This design was run with a modified .lib file in place of the original IHP SG13G2 PDK's. Gate delays, capacitances and power were changed (see the excerpt below), so these are not the results of the original IHP SG13G2. The PDK's .lef, .gds and wire RC files are unchanged.

[src/rtl/melay_pair_tx_if.sv]
// Request/status bundle between a pulse-pair transmitter and its client.
// The transmitter takes the slave side; the client drives req from the master side.
interface melay_pair_tx_if #(
   parameter int CNT_W = 4
);
   logic             req;
   logic             dout;
   logic             busy;
   logic             done;
   logic [CNT_W-1:0] pend_cnt;
   logic             ovf;

   modport master (output req, input dout, busy, done, pend_cnt, ovf);
   modport slave  (input req, output dout, busy, done, pend_cnt, ovf);
endinterface

[src/rtl/melay_pair_tx.sv]
// Pulse-pair transmitter: every queued request goes out as two 1-cycle highs on
// dout with programmable low gap and tail, so the far-end decimator yields one pulse.
module melay_pair_tx #(
   parameter int GAP_W  = 1,
   parameter int TAIL_W = 1,
   parameter int CNT_W  = 4
) (
   input  logic            clk,
   input  logic            rst,
   melay_pair_tx_if.slave  tx_if
);
   localparam int TMR_MAX = (GAP_W > TAIL_W) ? GAP_W : TAIL_W;
   localparam int TMR_W   = $clog2(TMR_MAX + 1);
   localparam logic [CNT_W-1:0] PEND_MAX = {CNT_W{1'b1}};

   typedef enum logic [2:0] {IDLE, HI1, GAP, HI2, TAIL} state_e;

   state_e           state_q, state_d;
   logic [TMR_W-1:0] tmr_q, tmr_d;
   logic [CNT_W-1:0] pend_q, pend_d;
   logic             ovf_q, ovf_d;
   logic             dout_q, dout_d;
   logic             busy_q, busy_d;
   logic             done_q, done_d;
   logic             tail_end;
   logic             start;

   // A pair starts from IDLE or straight out of a finished tail when work is queued.
   assign tail_end = (state_q == TAIL) && (tmr_q == TMR_W'(1));
   assign start    = ((state_q == IDLE) || tail_end) && (pend_q != '0);

   // NOTE: sequential state uses non-blocking assignments so every register
   // samples the pre-edge values of its neighbours.
   always_ff @(posedge clk) begin
      if (rst) begin
         state_q <= IDLE;
         tmr_q   <= '0;
         pend_q  <= '0;
         ovf_q   <= 1'b0;
         dout_q  <= 1'b0;
         busy_q  <= 1'b0;
         done_q  <= 1'b0;
      end else begin
         state_q <= state_d;
         tmr_q   <= tmr_d;
         pend_q  <= pend_d;
         ovf_q   <= ovf_d;
         dout_q  <= dout_d;
         busy_q  <= busy_d;
         done_q  <= done_d;
      end
   end

   // NOTE: every combinational output gets a default first so no path infers a latch.
   always_comb begin
      state_d = state_q;
      tmr_d   = tmr_q;
      unique case (state_q)
         IDLE: if (start) state_d = HI1;
         HI1: begin
            state_d = GAP;
            tmr_d   = TMR_W'(GAP_W);
         end
         GAP: begin
            if (tmr_q == TMR_W'(1)) begin
               state_d = HI2;
               tmr_d   = '0;
            end else begin
               tmr_d = tmr_q - TMR_W'(1);
            end
         end
         HI2: begin
            state_d = TAIL;
            tmr_d   = TMR_W'(TAIL_W);
         end
         TAIL: begin
            if (tail_end) begin
               state_d = start ? HI1 : IDLE;
               tmr_d   = '0;
            end else begin
               tmr_d = tmr_q - TMR_W'(1);
            end
         end
         default: state_d = IDLE;
      endcase
   end

   // A request arriving at saturation survives only if a pair start frees a slot.
   always_comb begin
      pend_d = pend_q;
      ovf_d  = ovf_q;
      if (tx_if.req && !start) begin
         if (pend_q == PEND_MAX) ovf_d  = 1'b1;
         else                    pend_d = pend_q + CNT_W'(1);
      end else if (!tx_if.req && start) begin
         pend_d = pend_q - CNT_W'(1);
      end
   end

   // Outputs decode the next state so the registered line matches the state timing.
   always_comb begin
      dout_d = (state_d == HI1) || (state_d == HI2);
      busy_d = (state_d != IDLE);
      done_d = tail_end && !start;
   end

   assign tx_if.dout     = dout_q;
   assign tx_if.busy     = busy_q;
   assign tx_if.done     = done_q;
   assign tx_if.pend_cnt = pend_q;
   assign tx_if.ovf      = ovf_q;
endmodule

[src/flat_wrapper.sv]
// flat-port wrapper written by rule: the top's interface ports become plain ports
module melay_pair_tx_flat 
#(
   parameter int GAP_W  = 1,
   parameter int TAIL_W = 1,
   parameter int CNT_W  = 4
)
  (clk, rst, tx_if_req, tx_if_dout, tx_if_busy, tx_if_done, tx_if_pend_cnt, tx_if_ovf);
  melay_pair_tx_if #(.CNT_W(CNT_W)) tx_if_i ();
  input  logic clk;
  input  logic rst;
  input wire logic [$bits(tx_if_i.req)-1:0] tx_if_req;
  output wire logic [$bits(tx_if_i.dout)-1:0] tx_if_dout;
  output wire logic [$bits(tx_if_i.busy)-1:0] tx_if_busy;
  output wire logic [$bits(tx_if_i.done)-1:0] tx_if_done;
  output wire logic [$bits(tx_if_i.pend_cnt)-1:0] tx_if_pend_cnt;
  output wire logic [$bits(tx_if_i.ovf)-1:0] tx_if_ovf;
  assign tx_if_i.req = tx_if_req;
  assign tx_if_dout = tx_if_i.dout;
  assign tx_if_busy = tx_if_i.busy;
  assign tx_if_done = tx_if_i.done;
  assign tx_if_pend_cnt = tx_if_i.pend_cnt;
  assign tx_if_ovf = tx_if_i.ovf;
  melay_pair_tx #(.GAP_W(GAP_W), .TAIL_W(TAIL_W), .CNT_W(CNT_W)) u_core (.clk(clk), .rst(rst), .tx_if(tx_if_i));
endmodule
[config.mk]
export PLATFORM = ihp-sg13g2
export DESIGN_NAME = melay_pair_tx_flat
export DESIGN_NICKNAME = d
export VERILOG_FILES = /design/src/rtl/melay_pair_tx_if.sv /design/src/rtl/melay_pair_tx.sv /design/src/flat_wrapper.sv
export SDC_FILE = /design/constraint.sdc
export NUM_CORES = 1
export LEC_CHECK = 0
export ABC_AREA = 0
export BUFFER_PORTS_ARGS = -buffer_cell sg13g2_buf_2
export CORE_AREA = 20 20 83 86
export CTS_BUF_LIST = sg13g2_buf_4
export DETAILED_ROUTE_END_ITERATION = 8
export DIE_AREA = 0 0 103 106
export LIB_FILES = /design/modified/sg13g2_stdcell_typ_1p20V_25C.lib
export PLACE_DENSITY = 0.58
export RECOVER_POWER = 100
export SYNTH_ARGS = -nofsm -noshare
export SYNTH_HDL_FRONTEND = slang
export SYNTH_SLANG_ARGS = --single-unit
[constraint.sdc]
create_clock -name clk -period 2.75 [get_ports clk]
set_input_delay 0.825 -clock clk [delete_from_list [all_inputs] [get_ports clk]]
set_output_delay 0.825 -clock clk [all_outputs]
set_load 0.005 [all_outputs]
[ihp-sg13g2_excerpts/config.mk]
# Some lines of ihp-sg13g2/config.mk
# A value set with ?= is a default, which the design's own settings replace.
export DONT_USE_CELLS += \
sg13g2_lgcp_1 \
sg13g2_sighold \
sg13g2_slgcp_1 \
sg13g2_dfrbp_2
export CORE_MARGIN ?= 17.5
export PLACE_DENSITY ?= 0.65
export MIN_ROUTING_LAYER    ?= Metal2
export MAX_ROUTING_LAYER    ?= Metal5
[ihp-sg13g2_excerpts/tech.lef]
# Some lines of ihp-sg13g2/lef/sg13g2_tech.lef
LAYER Metal2
  TYPE ROUTING ;
  DIRECTION VERTICAL ;
  PITCH 0.48 ;
  WIDTH 0.20 ;
END Metal2
LAYER Metal3
  TYPE ROUTING ;
  DIRECTION HORIZONTAL ;
  PITCH 0.42 ;
  WIDTH 0.20 ;
END Metal3
LAYER Metal4
  TYPE ROUTING ;
  DIRECTION VERTICAL ;
  PITCH 0.48 ;
  WIDTH 0.20 ;
END Metal4
LAYER Metal5
  TYPE ROUTING ;
  DIRECTION HORIZONTAL ;
  PITCH 0.42 ;
  WIDTH 0.20 ;
END Metal5
# Some lines of ihp-sg13g2/lef/sg13g2_stdcell.lef
SITE CoreSite
  CLASS CORE ;
  SIZE 0.48 BY 3.78 ;
END CoreSite
[ihp-sg13g2_excerpts/setRC.tcl]
# Some lines of ihp-sg13g2/setRC.tcl
# Resistance in kohm and capacitance in pF, per um of wire. Final timing uses extracted values instead.
set_layer_rc -layer Metal2 -resistance 2.53519E-03 -capacitance 1.69121E-04
set_layer_rc -layer Metal3 -resistance 1.54329E-03 -capacitance 1.82832E-04
set_layer_rc -layer Metal4 -resistance 6.31424E-04 -capacitance 1.66454E-04
set_layer_rc -layer Metal5 -resistance 6.84051E-04 -capacitance 8.57431E-05
set_wire_rc -signal -resistance 2.07259E-03 -capacitance 1.73072E-04
set_wire_rc -clock -resistance 2.48603E-03 -capacitance 1.44812E-04
[ihp-sg13g2_excerpts/modified/cells.lib]
/* modified .lib (not the original values) */
/* An excerpt, not the whole library; the values are the modified ones that the flow read. Cells:
   for some kinds of gate, the type with the most total area after synthesis (run 1). Some cells of
   the worst setup path after layout (run 1) are included. Some of that path's arcs have their delay
   table, with only the index points near the path's slews and loads. Further tables are examples,
   with their first few index points only. Everything else is left out. */
/* /design/modified/sg13g2_stdcell_typ_1p20V_25C.lib (modified) */
library (sg13g2_stdcell_typ_1p20V_25C) {
  delay_model : table_lookup;
  capacitive_load_unit (1,pf);
  leakage_power_unit : "1pW";
  time_unit : "1ns";
  voltage_unit : "1V";
  nom_voltage : 1.2;
  power_lut_template (POWER_7x7ds1) {
    variable_1 : input_transition_time;
    variable_2 : total_output_net_capacitance;
  }
  lu_table_template (TIMING_DELAY_7x7ds1) {
    variable_1 : input_net_transition;
    variable_2 : total_output_net_capacitance;
  }
  power_lut_template (passive_POWER_7x1ds1) {
    variable_1 : input_transition_time;
  }
  cell (sg13g2_a221oi_1) {
    area : 14.5152;
    cell_leakage_power : 126.285;
    pin (Y) {
      direction : "output";
      function : "!((A1*A2)+(B1*B2)+C1)";
      timing () {
        related_pin : "A1";
        timing_sense : negative_unate;
        timing_type : combinational;
        cell_rise (TIMING_DELAY_7x7ds1) {
          index_1 ("0.0186, 0.0966, 0.174");
          index_2 ("0.001, 0.0234, 0.039");
          values ( \
            "0.209308, 0.602406, 0.872045", \
            "0.264869, 0.662088, 0.932397", \
            "0.30343, 0.707076, 0.97796" \
          );
        }
      }
      internal_power () {
        related_pin : "C1";
        rise_power (POWER_7x7ds1) {
          index_1 ("0.0186, 0.0966");
          index_2 ("0.001, 0.0234, 0.039");
          values ( \
            "0.0055014, 0.00596266, 0.0059642", \
            "0.00528989, 0.00560988, 0.00566093" \
          );
        }
      }
    }
    pin (A1) {
      direction : "input";
      capacitance : 0.00296655;
      rise_capacitance : 0.00294125;
      fall_capacitance : 0.00299185;
    }
    pin (A2) {
      direction : "input";
      capacitance : 0.00300247;
      rise_capacitance : 0.00305076;
      fall_capacitance : 0.00295419;
    }
    pin (B1) {
      direction : "input";
      capacitance : 0.00292453;
      rise_capacitance : 0.00291621;
      fall_capacitance : 0.00293285;
    }
    pin (B2) {
      direction : "input";
      capacitance : 0.00302059;
      rise_capacitance : 0.00308525;
      fall_capacitance : 0.00295594;
    }
    pin (C1) {
      direction : "input";
      capacitance : 0.0028559;
      rise_capacitance : 0.00293337;
      fall_capacitance : 0.00277843;
    }
  }
  cell (sg13g2_and3_1) {
    area : 12.7008;
    cell_leakage_power : 152.528;
    pin (X) {
      direction : "output";
      function : "(A*B*C)";
      timing () {
        related_pin : "A";
        timing_sense : positive_unate;
        timing_type : combinational;
        cell_rise (TIMING_DELAY_7x7ds1) {
          index_1 ("0.0186, 0.0966, 0.174");
          index_2 ("0.001, 0.0234, 0.039");
          values ( \
            "0.142043, 0.261503, 0.330964", \
            "0.192286, 0.312552, 0.382469", \
            "0.228861, 0.351553, 0.421505" \
          );
        }
      }
    }
    pin (A) {
      direction : "input";
      capacitance : 0.001775;
      rise_capacitance : 0.00177002;
      fall_capacitance : 0.00177998;
    }
    pin (B) {
      direction : "input";
      capacitance : 0.00176009;
      rise_capacitance : 0.00178957;
      fall_capacitance : 0.0017306;
    }
    pin (C) {
      direction : "input";
      capacitance : 0.00176574;
      rise_capacitance : 0.00180363;
      fall_capacitance : 0.00172784;
    }
  }
  cell (sg13g2_buf_1) {
    area : 7.2576;
    pin (X) {
      direction : "output";
      function : "A";
      timing () {
        related_pin : "A";
        timing_sense : positive_unate;
        timing_type : combinational;
        cell_rise (TIMING_DELAY_7x7ds1) {
          index_1 ("0.0966, 0.174, 0.3294");
          index_2 ("0.001, 0.0234");
          values ( \
            "0.164289, 0.295471", \
            "0.2055, 0.338142", \
            "0.263158, 0.401354" \
          );
        }
      }
    }
    pin (A) {
      direction : "input";
      capacitance : 0.00230866;
      rise_capacitance : 0.00233858;
      fall_capacitance : 0.00227873;
    }
  }
  cell (sg13g2_buf_2) {
    area : 9.072;
    pin (X) {
      direction : "output";
      function : "A";
      timing () {
        related_pin : "A";
        timing_sense : positive_unate;
        timing_type : combinational;
        cell_rise (TIMING_DELAY_7x7ds1) {
          index_1 ("0.0186, 0.0966, 0.174, 0.3294");
          index_2 ("0.001, 0.0468");
          values ( \
            "0.111015, 0.24988", \
            "0.185147, 0.326152", \
            "0.233111, 0.377049", \
            "0.302528, 0.45484" \
          );
        }
      }
    }
    pin (A) {
      direction : "input";
      capacitance : 0.00267165;
      rise_capacitance : 0.00271626;
      fall_capacitance : 0.00262703;
    }
  }
  cell (sg13g2_buf_4) {
    area : 14.5152;
    cell_leakage_power : 246.268;
    pin (X) {
      direction : "output";
      function : "A";
    }
    pin (A) {
      direction : "input";
      capacitance : 0.00377619;
      rise_capacitance : 0.00393638;
      fall_capacitance : 0.00361601;
    }
  }
  cell (sg13g2_dfrbpq_1) {
    area : 48.9888;
    cell_leakage_power : 484.99;
    pin (Q) {
      direction : "output";
      function : "IQ";
      timing () {
        related_pin : "CLK";
        timing_sense : non_unate;
        timing_type : rising_edge;
        cell_rise (TIMING_DELAY_7x7ds1) {
          index_1 ("0.0186, 0.0966, 0.174");
          index_2 ("0.0234, 0.039");
          values ( \
            "0.352274, 0.421146", \
            "0.412926, 0.481983", \
            "0.453548, 0.522587" \
          );
        }
      }
    }
    pin (CLK) {
      direction : "input";
      capacitance : 0.00249271;
      rise_capacitance : 0.00267242;
      fall_capacitance : 0.00228306;
      internal_power () {
        rise_power (passive_POWER_7x1ds1) {
          index_1 ("0.0186, 0.0966");
          values ( \
            "0.0101631, 0.00980766" \
          );
        }
      }
    }
    pin (D) {
      direction : "input";
      capacitance : 0.00127766;
      rise_capacitance : 0.00126858;
      fall_capacitance : 0.00128675;
    }
    pin (RESET_B) {
      direction : "input";
      capacitance : 0.00457799;
      rise_capacitance : 0.00458693;
      fall_capacitance : 0.00457054;
    }
    ff (IQ,IQN) {
      clear : "RESET_B'";
      clocked_on : "CLK";
      next_state : "D";
    }
  }
  cell (sg13g2_inv_1) {
    area : 5.4432;
    cell_leakage_power : 40.322;
    pin (Y) {
      direction : "output";
      function : "!(A)";
      timing () {
        related_pin : "A";
        timing_sense : negative_unate;
        timing_type : combinational;
        cell_rise (TIMING_DELAY_7x7ds1) {
          index_1 ("0.0186, 0.0966, 0.174");
          index_2 ("0.001, 0.0234, 0.039");
          values ( \
            "0.0255002, 0.105272, 0.15889", \
            "0.0493934, 0.15795, 0.213704", \
            "0.0613295, 0.199677, 0.261934" \
          );
        }
      }
    }
    pin (A) {
      direction : "input";
      capacitance : 0.00246601;
      rise_capacitance : 0.00251051;
      fall_capacitance : 0.00242151;
    }
  }
  cell (sg13g2_nand3_1) {
    area : 9.072;
    cell_leakage_power : 69.7478;
    pin (Y) {
      direction : "output";
      function : "!(A*B*C)";
      timing () {
        related_pin : "A";
        timing_sense : negative_unate;
        timing_type : combinational;
        cell_rise (TIMING_DELAY_7x7ds1) {
          index_1 ("0.0186, 0.0966");
          index_2 ("0.001, 0.0234");
          values ( \
            "0.0366346, 0.127824", \
            "0.0704907, 0.189286" \
          );
        }
      }
    }
    pin (A) {
      direction : "input";
      capacitance : 0.00201584;
      rise_capacitance : 0.00204102;
      fall_capacitance : 0.00199066;
    }
    pin (B) {
      direction : "input";
      capacitance : 0.00210664;
      rise_capacitance : 0.00218044;
      fall_capacitance : 0.00203285;
    }
    pin (C) {
      direction : "input";
      capacitance : 0.00208542;
      rise_capacitance : 0.00217017;
      fall_capacitance : 0.00200066;
    }
  }
  cell (sg13g2_nor3_1) {
    area : 9.072;
    cell_leakage_power : 81.7723;
    pin (Y) {
      direction : "output";
      function : "!(A+B+C)";
      timing () {
        related_pin : "A";
        timing_sense : negative_unate;
        timing_type : combinational;
        cell_rise (TIMING_DELAY_7x7ds1) {
          index_1 ("0.0186, 0.0966, 0.174");
          index_2 ("0.001, 0.0234, 0.039");
          values ( \
            "0.109009, 0.391355, 0.585242", \
            "0.145323, 0.430237, 0.624732", \
            "0.167377, 0.46105, 0.655848" \
          );
        }
      }
      internal_power () {
        related_pin : "C";
        rise_power (POWER_7x7ds1) {
          index_1 ("0.0186, 0.0966, 0.174");
          index_2 ("0.001, 0.0234, 0.039");
          values ( \
            "0.00400604, 0.00444671, 0.00443803", \
            "0.00382399, 0.00415739, 0.00417773", \
            "0.00398281, 0.00408218, 0.0041033" \
          );
        }
      }
    }
    pin (A) {
      direction : "input";
      capacitance : 0.00301098;
      rise_capacitance : 0.00297013;
      fall_capacitance : 0.00305182;
    }
    pin (B) {
      direction : "input";
      capacitance : 0.00302226;
      rise_capacitance : 0.00301265;
      fall_capacitance : 0.00303188;
    }
    pin (C) {
      direction : "input";
      capacitance : 0.00289876;
      rise_capacitance : 0.00297618;
      fall_capacitance : 0.00282134;
    }
  }
  cell (sg13g2_o21ai_1) {
    area : 9.072;
    cell_leakage_power : 136.771;
    pin (Y) {
      direction : "output";
      function : "!((A1+A2)*B1)";
      timing () {
        related_pin : "A1";
        timing_sense : negative_unate;
        timing_type : combinational;
        cell_rise (TIMING_DELAY_7x7ds1) {
          index_1 ("0.0186, 0.0966, 0.174");
          index_2 ("0.001, 0.0234");
          values ( \
            "0.0815466, 0.272825", \
            "0.116325, 0.312359", \
            "0.138938, 0.346193" \
          );
        }
      }
    }
    pin (A1) {
      direction : "input";
      capacitance : 0.0030344;
      rise_capacitance : 0.00311776;
      fall_capacitance : 0.00295103;
    }
    pin (A2) {
      direction : "input";
      capacitance : 0.00300654;
      rise_capacitance : 0.00317479;
      fall_capacitance : 0.00283829;
    }
    pin (B1) {
      direction : "input";
      capacitance : 0.00288867;
      rise_capacitance : 0.00296966;
      fall_capacitance : 0.00280768;
    }
  }
  cell (sg13g2_or4_1) {
    area : 14.5152;
    cell_leakage_power : 96.805;
    pin (X) {
      direction : "output";
      function : "(A+B+C+D)";
      timing () {
        related_pin : "A";
        timing_sense : positive_unate;
        timing_type : combinational;
        cell_rise (TIMING_DELAY_7x7ds1) {
          index_1 ("0.0186, 0.0966");
          index_2 ("0.001, 0.0234, 0.039");
          values ( \
            "0.077007, 0.156398, 0.206769", \
            "0.126118, 0.205335, 0.255723" \
          );
        }
      }
    }
    pin (A) {
      direction : "input";
      capacitance : 0.00222555;
      rise_capacitance : 0.00223688;
      fall_capacitance : 0.00221422;
    }
    pin (B) {
      direction : "input";
      capacitance : 0.00214755;
      rise_capacitance : 0.00217774;
      fall_capacitance : 0.00211737;
    }
    pin (C) {
      direction : "input";
      capacitance : 0.00211938;
      rise_capacitance : 0.00216322;
      fall_capacitance : 0.00207554;
    }
    pin (D) {
      direction : "input";
      capacitance : 0.00204877;
      rise_capacitance : 0.00213845;
      fall_capacitance : 0.00195909;
    }
  }
  cell (sg13g2_tiehi) {
    area : 7.2576;
    cell_leakage_power : 37.743;
    pin (L_HI) {
      direction : "output";
      function : "1";
    }
  }
  cell (sg13g2_xnor2_1) {
    area : 14.5152;
    cell_leakage_power : 105.174;
    pin (Y) {
      direction : "output";
      function : "!(A^B)";
      timing () {
        related_pin : "A";
        timing_sense : non_unate;
        timing_type : combinational;
        cell_rise (TIMING_DELAY_7x7ds1) {
          index_1 ("0.0186, 0.0966");
          index_2 ("0.001, 0.0234");
          values ( \
            "0.0810502, 0.277758", \
            "0.122087, 0.325689" \
          );
        }
      }
    }
    pin (A) {
      direction : "input";
      capacitance : 0.00404769;
      rise_capacitance : 0.00407159;
      fall_capacitance : 0.00402379;
    }
    pin (B) {
      direction : "input";
      capacitance : 0.00366358;
      rise_capacitance : 0.00367892;
      fall_capacitance : 0.00364825;
    }
  }
}
# results with the modified .lib
The excerpt's cells in the synthesized netlist (run 1)
instances and area
  cell                           number  total area (µm²)
  dfrbpq_1                       11      538.9
  a221oi_1                       5       72.6
  nor3_1                         8       72.6
  o21ai_1                        7       63.5
  nand3_1                        4       36.3
  inv_1                          6       32.7
  buf_4                          2       29.0
  xnor2_1                        2       29.0
  or4_1                          1       14.5
  and3_1                         1       12.7
  tiehi                          1       7.3
  types not in the excerpt (15)  29      306.6
  all cells                      77      1215.6

Slew, load and delay along the final worst setup path (run 1)
With extracted wires. A load is pins plus wire; the timer also models wire resistance, so a delay can differ from the table's value at that load.

start of the path
  path type = flip-flop to output port
  clock arrival at the launching flip-flop = 0.3575 ns

arc by arc
  cell      pins    transitions  wire delay to the input (ns)  input slew (ns)  fanout  load capacitance (pF)  arc delay (ns)  output arrival (ns)
  dfrbpq_1  CLK->Q  rise->rise   0.0000                        0.0832           7       0.0289                 0.4265          0.7840
  buf_1     A->X    rise->rise   0.0004                        0.1951           4       0.0143                 0.2926          1.0771
  buf_2     A->X    rise->rise   0.0000                        0.1379           1       0.0076                 0.2312          1.3083

at the end point
  data arrival time = 1.3084 ns
  required time = 1.9250 ns
  setup slack = 0.6166 ns

# results with the modified .lib
==> results of run 1 <==
[sequential cells by signal (all words and copies together), names as in the netlist]
name,cells
u_core.tx_if.pend_cnt,4
u_core.tx_if.done,1
u_core.tx_if.busy,1
u_core.state_q,3
u_core.tmr_q,1
u_core.tx_if.ovf,1
[cell families (layout without fill, tap and decap cells)]
kind of cell,Yosys count,in the layout,synth area share (%)
buffers and inverters,8,26,5.07
other,1,11,0.597
AND/OR/NAND/NOR,35,35,29.3
flip-flops,11,11,44.3
XOR/XNOR,3,3,3.58
AO/OA/AOI/OAI,19,19,17.2
[area by class of cell]
type / instances / area share [%]
Tie cell: 11 / 5.68
Timing Repair Buffer: 16 / 9.30
Clock inverter: 1 / 0.388
Sequential cell: 11 / 38.4
Inverter: 6 / 2.33
Multi-Input combinational cell: 57 / 40.8
Clock buffer: 3 / 3.10
[cells in the mapped netlist]
cell type	n	share of area, %
dfrbpq_1	11	44
nor3_1	8	6.0
o21ai_1	7	5.2
inv_1	6	2.7
nor2_1	6	3.6
a21oi_1	5	3.7
a221oi_1	5	6.0
nand3_1	4	3.0
nand2_1	3	1.8
buf_4	2	2.4
nand4_1	2	1.8
nor2_2	2	1.8
nor4_2	2	3.6
xnor2_1	2	2.4
a21o_1	1	1.0
a21oi_2	1	1.2
and2_1	1	0.75
and3_1	1	1.0
nand2b_1	1	0.75
nand2b_2	1	1.2
nor2b_2	1	1.0
or2_1	1	0.75
or3_1	1	1.0
or4_1	1	1.2
tiehi	1	0.60
xor2_1	1	1.2
[power breakdown]
group | switching [W] | total, W | internal (W)
Sequential | 0.0000254 | 0.000264 | 0.000239
Clock | 0.0000334 | 0.0000883 | 0.0000548
Combinational | 0.0000925 | 0.000178 | 0.0000856
Total | 0.000151 | 0.000531 | 0.000379
[path summary, 6_finish.rpt]
kind | to | slack [ns] | cells after the start
worst max-delay path | tx_if_pend_cnt[0] | 0.62 | 2
worst max register to register | u_core.tx_if.pend_cnt[2] | 0.87 | 5
worst min register to register | u_core.tx_if.ovf | 0.52 | 2
worst min-delay path | u_core.tx_if.ovf | 0.52 | 2
[worst reg2reg max path, stage delays in order (launching register included)]
cell,delay (ns)
dfrbpq_1,0.36
buf_1,0.32
nor2b_1,0.39
nor2_1,0.20
o21ai_1,0.17
a221oi_1,0.20
[layout by cell type, fill, tap and decap left out, types with 4 or more instances in the layout]
cell type  instances
a21oi_1            6
inv_1              7
buf_2              8
o21ai_1            7
tiehi             11
buf_1              8
nand3_1            4
a221oi_1           5
dfrbpq_1          11
nor2_1             7
nor3_1             8
[stage by stage]
step,hold WS [ns],area (sq um),worst slack (ns)
5_1_grt,0.585,1400,0.521
3_3_place_gp,0.486,1390,0.805
6_report,0.524,1400,0.617
2_1_floorplan,0.468,1290,1.07
3_5_place_dp,0.494,1390,0.759
4_1_cts,0.538,1440,0.561
[layer usage]
layer | GRT usage [%] | wire [um] | vias to the layer above
Metal5 | 0 | 0 | -
Metal4 | 0 | 31 | 0
Metal1 | - | - | 333
Metal3 | 3.92 | 841 | 5
Metal2 | 8.05 | 1180 | 269
==> results.env, run 1 <==
GRT_PASS1_VIAS=588
YOSYS_WARNINGS=1
TRACK_USAGE_PCT=2.83
MAX_STAGE_DELAY_NS=0.43
PORT_BUFFERS=10
CLOCK_TRANSITION_AT_PATH_REGS_NS=0.08
ROUTED-VIA-COUNT=607
FINAL_ESTIMATED_ROUTING_CONGESTION_IN_GLOBAL_PLACEMENT=0.468
CTS-BUFFERS-INSERTED=3
CRITICAL_PATH.CELL_CHAIN='buf_1, buf_2'
POSTSYNTHAREAPERCELL_SQ_UM=15.8
NUMNETS_FINAL=109
MULTI_INPUT_AREA_SQ_UM=573
FMAX_GHz=0.469
GRT_PASS1_WL_UM=3360
LAYOUT.CORE_UTILIZATION_PCT=37.2
NWELLTAPS=0
CTS_MAX_PATH_BUFFERS=2
CRIT_REQUIRED_NS=1.93
WORSTREG2REGSTART='u_core.state_q[2]'
INITIAL_ANTENNA_VIOLATION_COUNT=0
SETUP_TNS_NS=0
POST_SYN_INSTANCES=77
SLOWEST_STAGE='dfrbpq_1'
HOLDCRITPATHCLASS='register to register'
DIE_AREA_SQ_MM=0.0109
ROUTED_WIRELENGTH_UM=2060
DRT-WIRELENGTH-PER-CELL_UM=19.6
DIE_WIDTH_UM=103
VDD_IR_DROP_MAX_uV=3080
POWER.TOTAL_W=0.000531
HOLD_PATH.STARTPOINT='u_core.tx_if.ovf'
SYNTH.DISTINCT_CELLS=26
OVERFLOW_AFTER_GRT=0
SETUP.WORST_PATH.CLASS='register to output pin'
NUMBER_OF_MAX_FANOUT_VIOLATIONS_IN_THE_FINAL_REPORT=0
FINALHOLDVIOLCOUNT=0
VIASPERCELL=5.78
CRITPATHBUFINV=2
PLACED_CELLS=101
SEQCELLAREA_SQ_UM=539
MAX_SLEW_MARGIN_PCT=71.1
NUMBER_OF_INSTANCES_RESIZED_DURING_POST_CTS_REPAIR=0
POSTCTSSETUPBUFFERS=0
FINISH.CELL_COUNT_WITHOUT_FILLERS=105
TIMING.CRITICAL_PATH.FROM='u_core.tx_if.pend_cnt[0]'
POST_ROUTE_CELLS_DRIVE_ABOVE_1_SHARE_PCT=12.4
DIE_H_UM=106
DRV.MAX_CAP_VIOLATION_COUNT=0
NUM_IO_PINS=11
N_FILL_CELL=258
REPORT.FINAL.SETUP_VIOL=0
ROUTE.DETAILED.DRC=0
CTS_TREE='built'
MAXSLEWVIOLCOUNT=0
ANTENNA_CELLS=0
DETAILEDROUTE.FIRSTITERATIONVIOLATIONS=38
SYN_AREA_SQ_MM=0.00122
HOLD_BUFFERS=0
INITIAL_CORE_UTIL_PCT=32.2
FP-ROW-COUNT=16
CP_MAX_FO=7
FLOORPLAN.CORE_AREA_SQ_MM=0.00377
CLK-INSERTION-DELAY-LATE_NS=0.36
HTREE_LEVELS=1
FIRSTDRTPASSITERS=2
YS_SEQ_ELEMENTS=11
WORST_EP_ARRIVAL_TIME_NS=1.31
CLK_ROOT_BUFFER_CELL='buf_4'
WORST_SETUP_EP_TYPE='output pin'
SYNTH_SEQ_AREA_SHARE_PCT=44.3
HPWL_UM=1600
RUN_STATUS='complete, no violations'
UNREPAIRED_SETUP_ENDPOINTS_AFTER_GLOBAL_ROUTING='no'
CRITPATHTOPFAMILY='buffers and inverters'
CRITPATHLAUNCHTYPE='register'
FLOW.AREA_GROWTH_FROM_SYNTHESIS_PCT=15.5
GRT_MAX_DEGREE=9
CELLPOWERDENSITY_mW_PER_MM2=378
MIN_PERIOD_NS=2.13
CLOCK_SINKS=11
ANTENNA_LEFT=0
PERIOD_SHARE_PCT=77.6
TIGHTEST_SLEW_NS=0.724
LEAKAGEPOWER_nW=100
LARGEST_CLOCK_SKEW_IN_THE_FINAL_DESIGN_NS=0.00260
Power figures use the tool's default switching activity.
==> run 2, diff against run 1 <==
- clock period: 2.75 -> 2 ns (I/O delays scaled with it)
# results with the modified .lib
==> results.env, run 2 (synthesized netlist as in run 1, its figures left out) <==
CTS_TREE='built'
RUN_STATUS='complete, no violations'
ANTENNA_CELLS=0  # unchanged
TRACK_USAGE_PCT=2.74  # -0.096 points
NUMNETS_FINAL=109  # unchanged
CRITPATHLAUNCHTYPE='register'
DIE_H_UM=106  # unchanged
CELLPOWERDENSITY_mW_PER_MM2=512  # +35%
CP_MAX_FO=8  # +1
WORST_EP_ARRIVAL_TIME_NS=1.94  # +0.63 ns
FLOW.AREA_GROWTH_FROM_SYNTHESIS_PCT=18.2
MAXSLEWVIOLCOUNT=0  # unchanged
HPWL_UM=1530  # -4.0%
SETUP.WORST_PATH.CLASS='register to register'
SETUP_WS_NS=0.246  # -0.370 ns
CRIT_REQUIRED_NS=2.18  # +0.25 ns
FIRSTDRTPASSITERS=4  # +2
FINALHOLDVIOLCOUNT=0  # unchanged
TIMING.CRITICAL_PATH.FROM='u_core.state_q[1]'
CLK-INSERTION-DELAY-LATE_NS=0.36  # about the same
ROUTE.DETAILED.DRC=0  # unchanged
DRV.MAX_CAP_VIOLATION_COUNT=0  # unchanged
METAL3_USAGE_PCT=3.85  # -0.066 points
MAX_SLEW_MARGIN_PCT=82.0  # +11 points
PORT_BUFFERS=10  # unchanged
NUMBER_OF_MAX_FANOUT_VIOLATIONS_IN_THE_FINAL_REPORT=0  # unchanged
GRT_PASS1_VIAS=604  # +2.7%
DIE_WIDTH_UM=103  # unchanged
POST-PLACE-WS_NS=0.244  # -0.515 ns
OVERFLOW_AFTER_GRT=0  # unchanged
GRT_MAX_DEGREE=9  # unchanged
INITIAL_ANTENNA_VIOLATION_COUNT=0  # unchanged
CLOCK_SINKS=11  # unchanged
POST_ROUTE_CELLS_DRIVE_ABOVE_1_SHARE_PCT=17.1  # +4.8 points
FINAL_ESTIMATED_ROUTING_CONGESTION_IN_GLOBAL_PLACEMENT=0.468  # about the same
GR_METAL4_DEMAND_RESOURCE_PCT=0  # unchanged
NUMBER_OF_INSTANCES_RESIZED_DURING_POST_CTS_REPAIR=0  # unchanged
LARGEST_REG_FLOPS=4  # unchanged
DIE_AREA_SQ_MM=0.0109  # unchanged
TOP_USAGE_LAYER='Metal2'
HTREE_LEVELS=1  # unchanged
FP-ROW-COUNT=16  # unchanged
HOLD_PATH.STARTPOINT='u_core.tx_if.ovf'
REPORT.FINAL.SETUP_VIOL=0  # unchanged
SETUP_TNS_NS=0  # unchanged
FLOORPLAN.CORE_AREA_SQ_MM=0.00377  # unchanged
ANTENNA_LEFT=0  # unchanged
HOLD_BUFFERS=0  # unchanged
WORSTREG2REGSTART='u_core.state_q[1]'
DRT-WIRELENGTH-PER-CELL_UM=18.3  # -6.3%
ROUTED-VIA-COUNT=602  # -0.82%
UNREPAIRED_SETUP_ENDPOINTS_AFTER_GLOBAL_ROUTING='no'
GR-USAGE-METAL2_PCT=7.68  # -0.37 points
POWER.TOTAL_W=0.000735  # +39%
LARGEST_CLOCK_SKEW_IN_THE_FINAL_DESIGN_NS=0.000251  # -0.00235 ns
VDD_IR_DROP_MAX_uV=2400  # -22%
LEAKAGEPOWER_nW=99.8  # -0.34%
CTS_MAX_PATH_BUFFERS=2  # unchanged
GRT_PASS1_WL_UM=3280  # -2.4%
INITIAL_CORE_UTIL_PCT=32.2  # unchanged
CLK_ROOT_BUFFER_CELL='buf_4'
MOSTFREQUENTLAYOUTCELLS='11 x dfrbpq_1, 11 x tiehi, 9 x buf_2'
NUM_IO_PINS=11  # unchanged
FINISH.CELL_COUNT_WITHOUT_FILLERS=105  # unchanged
VIASPERCELL=5.73  # -0.82%
POSTCTSSETUPBUFFERS=0  # unchanged
NWELLTAPS=0  # unchanged
HOLDCRITPATHCLASS='register to register'
PLACED_CELLS=101  # unchanged
CLOCK_TRANSITION_AT_PATH_REGS_NS=0.08  # about the same
PERIOD_SHARE_PCT=87.7
ROUTED_WIRELENGTH_UM=1930  # -6.3%
MIN_PERIOD_NS=1.75
DETAILEDROUTE.FIRSTITERATIONVIOLATIONS=32  # -16%
WORST_SETUP_EP_TYPE='register'
CTS-BUFFERS-INSERTED=3  # unchanged
TIGHTEST_SLEW_NS=0.450  # -0.274 ns
FMAX_GHz=0.570
## run 2: cell count changes in the layout (fill, tap and decap cells not counted)
cell	previous run	this run
buf_2	8	9
nor2b_1	1	0
a21oi_2	0	1
nor4_1	2	0
nor2b_2	0	1
a21oi_1	6	5
nor4_2	0	2
buf_1	8	7
## run 2: through the flow
stage	hold slack [ns]	instance area, sq um	util (%)
after floorplan	0.468	1290	-
after global placement	0.479	1390	36.9
after detailed placement	0.498	1390	36.9
after CTS	0.539	1440	38.2
after global routing	0.565	1440	38.1
final	0.523	1440	38.1
## run 2: layout make-up
class                      count  area, sq um
clock buffer                   3         43.5
clock inverter                 1         5.44
fill                         253         2340
inverter                       6         32.7
multi-input combinational     57          604
sequential                    11          539
tie                           11         79.8
timing repair buffer          16          132
## run 2: critical path, stage by stage (launching register included)
cell,delay (ns)
dfrbpq_1,0.41
nor2_1,0.44
a221oi_1,0.34
o21ai_1,0.17
and3_1,0.22
## run 2: metal layers
metal / wire length, um / vias to the layer above / part of all wire [%]
Metal1: - / 336 / -
Metal2: 1130 / 262 / 59
Metal3: 784 / 4 / 41
Metal4: 10 / 0 / 0.52
Metal5: 0 / - / 0
## run 2: final timing paths
| path | slack, ns | endpoint | cells after the start |
|---|---|---|---|
| worst min register to register | 0.52 | u_core.tx_if.ovf | 2 |
| worst min-delay path | 0.52 | u_core.tx_if.ovf | 2 |
| worst max register to register | 0.25 | u_core.tx_if.pend_cnt[1] | 4 |
| worst max-delay path | 0.25 | u_core.tx_if.pend_cnt[1] | 4 |
## run 2: where the power goes
part,internal (W),total (W),switching (W)
registers,0.000329,0.000365,0.0000369
logic,0.000123,0.000250,0.000127
clock network,0.0000753,0.000120,0.0000448
==> run 3, diff against run 2 <==
- CORE_AREA: 20 20 83 86 -> unset
- CORE_MARGIN: unset -> 20
- CORE_UTILIZATION: unset -> 25
- DIE_AREA: 0 0 103 106 -> unset
- PLACE_DENSITY: 0.58 -> 0.5
# results with the modified .lib
==> results.env, run 3 (synthesized netlist as in run 1, its figures left out) <==
MIN_PERIOD_NS=1.89  # +0.134 ns
REPORT.FINAL.SETUP_VIOL=0  # unchanged
WL_METAL4_UM=30  # +200%
ANTENNA_LEFT=0  # unchanged
CRITPATHLAUNCHTYPE='register'
DRV.MAX_CAP_VIOLATION_COUNT=0  # unchanged
GRT_PASS1_VIAS=627  # +3.8%
HOLDCRITPATHCLASS='register to register'
INITIAL_ANTENNA_VIOLATION_COUNT=0  # unchanged
CLK_PWR_SHARE_PCT=16.8  # +0.5 points
FMAX_GHz=0.530  # -7.1%
FLOORPLAN.CORE_AREA_SQ_MM=0.00444  # +18%
CTS-BUFFERS-INSERTED=3  # unchanged
DETAILEDROUTE.FIRSTITERATIONVIOLATIONS=37  # +16%
CTS_TREE='built'
CELLPOWERDENSITY_mW_PER_MM2=520  # +1.6%
HPWL_UM=1590  # +3.8%
MOSTFREQUENTLAYOUTCELLS='11 x dfrbpq_1, 11 x tiehi, 9 x buf_2'
SW_FRAC_OF_TOTAL_PCT=29.0  # +0.70 points
ROUTED_WIRELENGTH_UM=2110  # +9.6%
CLOCK_SINKS=11  # unchanged
CTS_MAX_PATH_BUFFERS=2  # unchanged
CRIT_REQUIRED_NS=1.40  # -0.78 ns
LARGEST_CLOCK_SKEW_IN_THE_FINAL_DESIGN_NS=0.00404  # +0.00379 ns
TRACK_USAGE_PCT=2.74  # +0.0045 points
NWELLTAPS=0  # unchanged
DIE_WIDTH_UM=110  # +6.5%
MAXSLEWVIOLCOUNT=0  # unchanged
FP-ROW-COUNT=17  # +1
CRITPATHTOPFAMILY='buffers and inverters'
SLOWEST_STAGE='dfrbpq_1'
CP_MAX_FO=8  # unchanged
POSTCTSSETUPBUFFERS=0  # unchanged
UNREPAIRED_SETUP_ENDPOINTS_AFTER_GLOBAL_ROUTING='no'
CLK-INSERTION-DELAY-LATE_NS=0.37  # about the same
DRT-WIRELENGTH-PER-CELL_UM=20.1  # +9.6%
MAX_STAGE_DELAY_NS=0.45  # about the same
ROUTED-VIA-COUNT=613  # +1.8%
LEAKAGEPOWER_nW=127  # +27%
P_SW_W=0.000215  # +3.4%
VDD_IR_DROP_MAX_uV=4150  # +73%
WHS_NS=0.534  # +0.0105 ns
OVERFLOW_AFTER_GRT=0  # unchanged
PORT_BUFFERS=10  # unchanged
SETUP_TNS_NS=0  # unchanged
FINALHOLDVIOLCOUNT=0  # unchanged
POWER.TOTAL_W=0.000742  # +0.86%
HTREE_LEVELS=1  # unchanged
CLK_ROOT_BUFFER_CELL='buf_4'
DIE_AREA_SQ_MM=0.0120  # +10%
POST-PLACE-WS_NS=0.187  # -0.0575 ns
SEQCELLAREA_SQ_UM=539  # unchanged
WORST_EP_ARRIVAL_TIME_NS=1.29  # -0.65 ns
GRT_PASS1_WL_UM=3620  # +11%
DIE_H_UM=110  # +3.5%
NUMBER_OF_INSTANCES_RESIZED_DURING_POST_CTS_REPAIR=0  # unchanged
FIRSTDRTPASSITERS=2  # -2
HIGHEST-SIGNAL-LAYER='Metal4'
MULTI_INPUT_AREA_SQ_UM=593  # -1.8%
NUM_IO_PINS=11  # unchanged
P_COMB_SHARE_PCT=33.9  # about the same
PERIOD_SHARE_PCT=94.4  # +6.7 points
FINAL_ESTIMATED_ROUTING_CONGESTION_IN_GLOBAL_PLACEMENT=0.470  # +0.45%
LARGEST_REG_FLOPS=4  # unchanged
ROUTE.DETAILED.DRC=0  # unchanged
FLOW.AREA_GROWTH_FROM_SYNTHESIS_PCT=17.3
VIASPERCELL=5.84  # +1.8%
SHARE_SEQ_OF_TOTAL_POWER_PCT=49.3  # -0.4 points
GRT_MAX_DEGREE=9  # unchanged
RUN_STATUS='complete, no violations'
SETUP.WORST_PATH.CLASS='register to output pin'
ROUTE.LAYER.METAL2.WL_UM=1190  # +5.0%
POWER_REPORT.INTERNAL_TOTAL_W=0.000526  # -0.13%
WORST_SETUP_EP_TYPE='output pin'
NUMNETS_FINAL=109  # unchanged
INITIAL_CORE_UTIL_PCT=27.4  # -4.8 points
TOTAL_LENGTH_OF_ROUTED_METAL3_WIRES_UM=893  # +14%
SETUP_WS_NS=0.112  # -0.134 ns
N_FILL_CELL=312  # +23%
HOLD_BUFFERS=0  # unchanged
MAX_SLEW_MARGIN_PCT=83.4  # +1.3 points
POST_ROUTE_CELLS_DRIVE_ABOVE_1_SHARE_PCT=16.2  # -0.95 points
CRITICAL_PATH.CELL_CHAIN='buf_1, buf_2'
CLOCK_TRANSITION_AT_PATH_REGS_NS=0.09  # about the same
CRITPATHBUFINV=2  # +2
ANTENNA_CELLS=0  # unchanged
NUMBER_OF_MAX_FANOUT_VIOLATIONS_IN_THE_FINAL_REPORT=0  # unchanged
TIGHTEST_SLEW_NS=0.416  # -0.0337 ns
-- run 3: cell types whose count changed in the layout (fill, tap and decap cells not counted) --
cell,delta
nor2_1,-1
nor4_2,-1
nor2_2,+1
nor4_1,+1
nor2b_2,-1
nor2b_1,+1
-- run 3: layout make-up --
| cell class | count | area share, % |
|---|---|---|
| Clock inverter | 1 | 0.382 |
| Sequential cell | 11 | 37.8 |
| Multi-Input combinational cell | 57 | 41.6 |
| Inverter | 6 | 2.29 |
| Clock buffer | 3 | 3.05 |
| Tie cell | 11 | 5.60 |
| Timing Repair Buffer | 16 | 9.29 |
-- run 3: metal layers --
layer,up-vias,GRT usage (%)
Metal4,0,0
Metal3,4,4.14
Metal2,277,7.23
Metal1,332,-
Metal5,-,0
-- run 3: path summary, 6_finish.rpt --
kind | end | from | cells past startpoint | slack [ns]
worst max-delay path | tx_if_pend_cnt[2] | u_core.tx_if.pend_cnt[2] | 2 | 0.11
worst min-delay path | u_core.tx_if.ovf | u_core.tx_if.ovf | 2 | 0.53
worst max register to register | u_core.tx_if.pend_cnt[2] | u_core.tx_if.pend_cnt[1] | 4 | 0.38
worst min register to register | u_core.tx_if.ovf | u_core.tx_if.ovf | 2 | 0.53
-- run 3: power groups by stage --
stage	registers, W	clock network (W)	logic [W]
2_1_floorplan	0.000371	0	0.000201
4_1_cts	0.000366	0.000130	0.000259
6_report	0.000366	0.000125	0.000251
3_5_place_dp	0.000373	0	0.000259
5_1_grt	0.000373	0.000138	0.000286
3_3_place_gp	0.000373	0	0.000255
-- run 3: stage by stage --
step,cells,utilization [%],cell area [sq um]
floorplan,87,-,1290
global placement,101,31.4,1390
detailed placement,101,31.4,1390
CTS,105,32.5,1440
global route,105,32.1,1430
finish,105,32.1,1430
-- run 3: worst min-delay path: stages, from the launching register on --
cell and delay [ns]:
dfrbpq_1 0.33, inv_1 0.05, a21oi_1 0.10
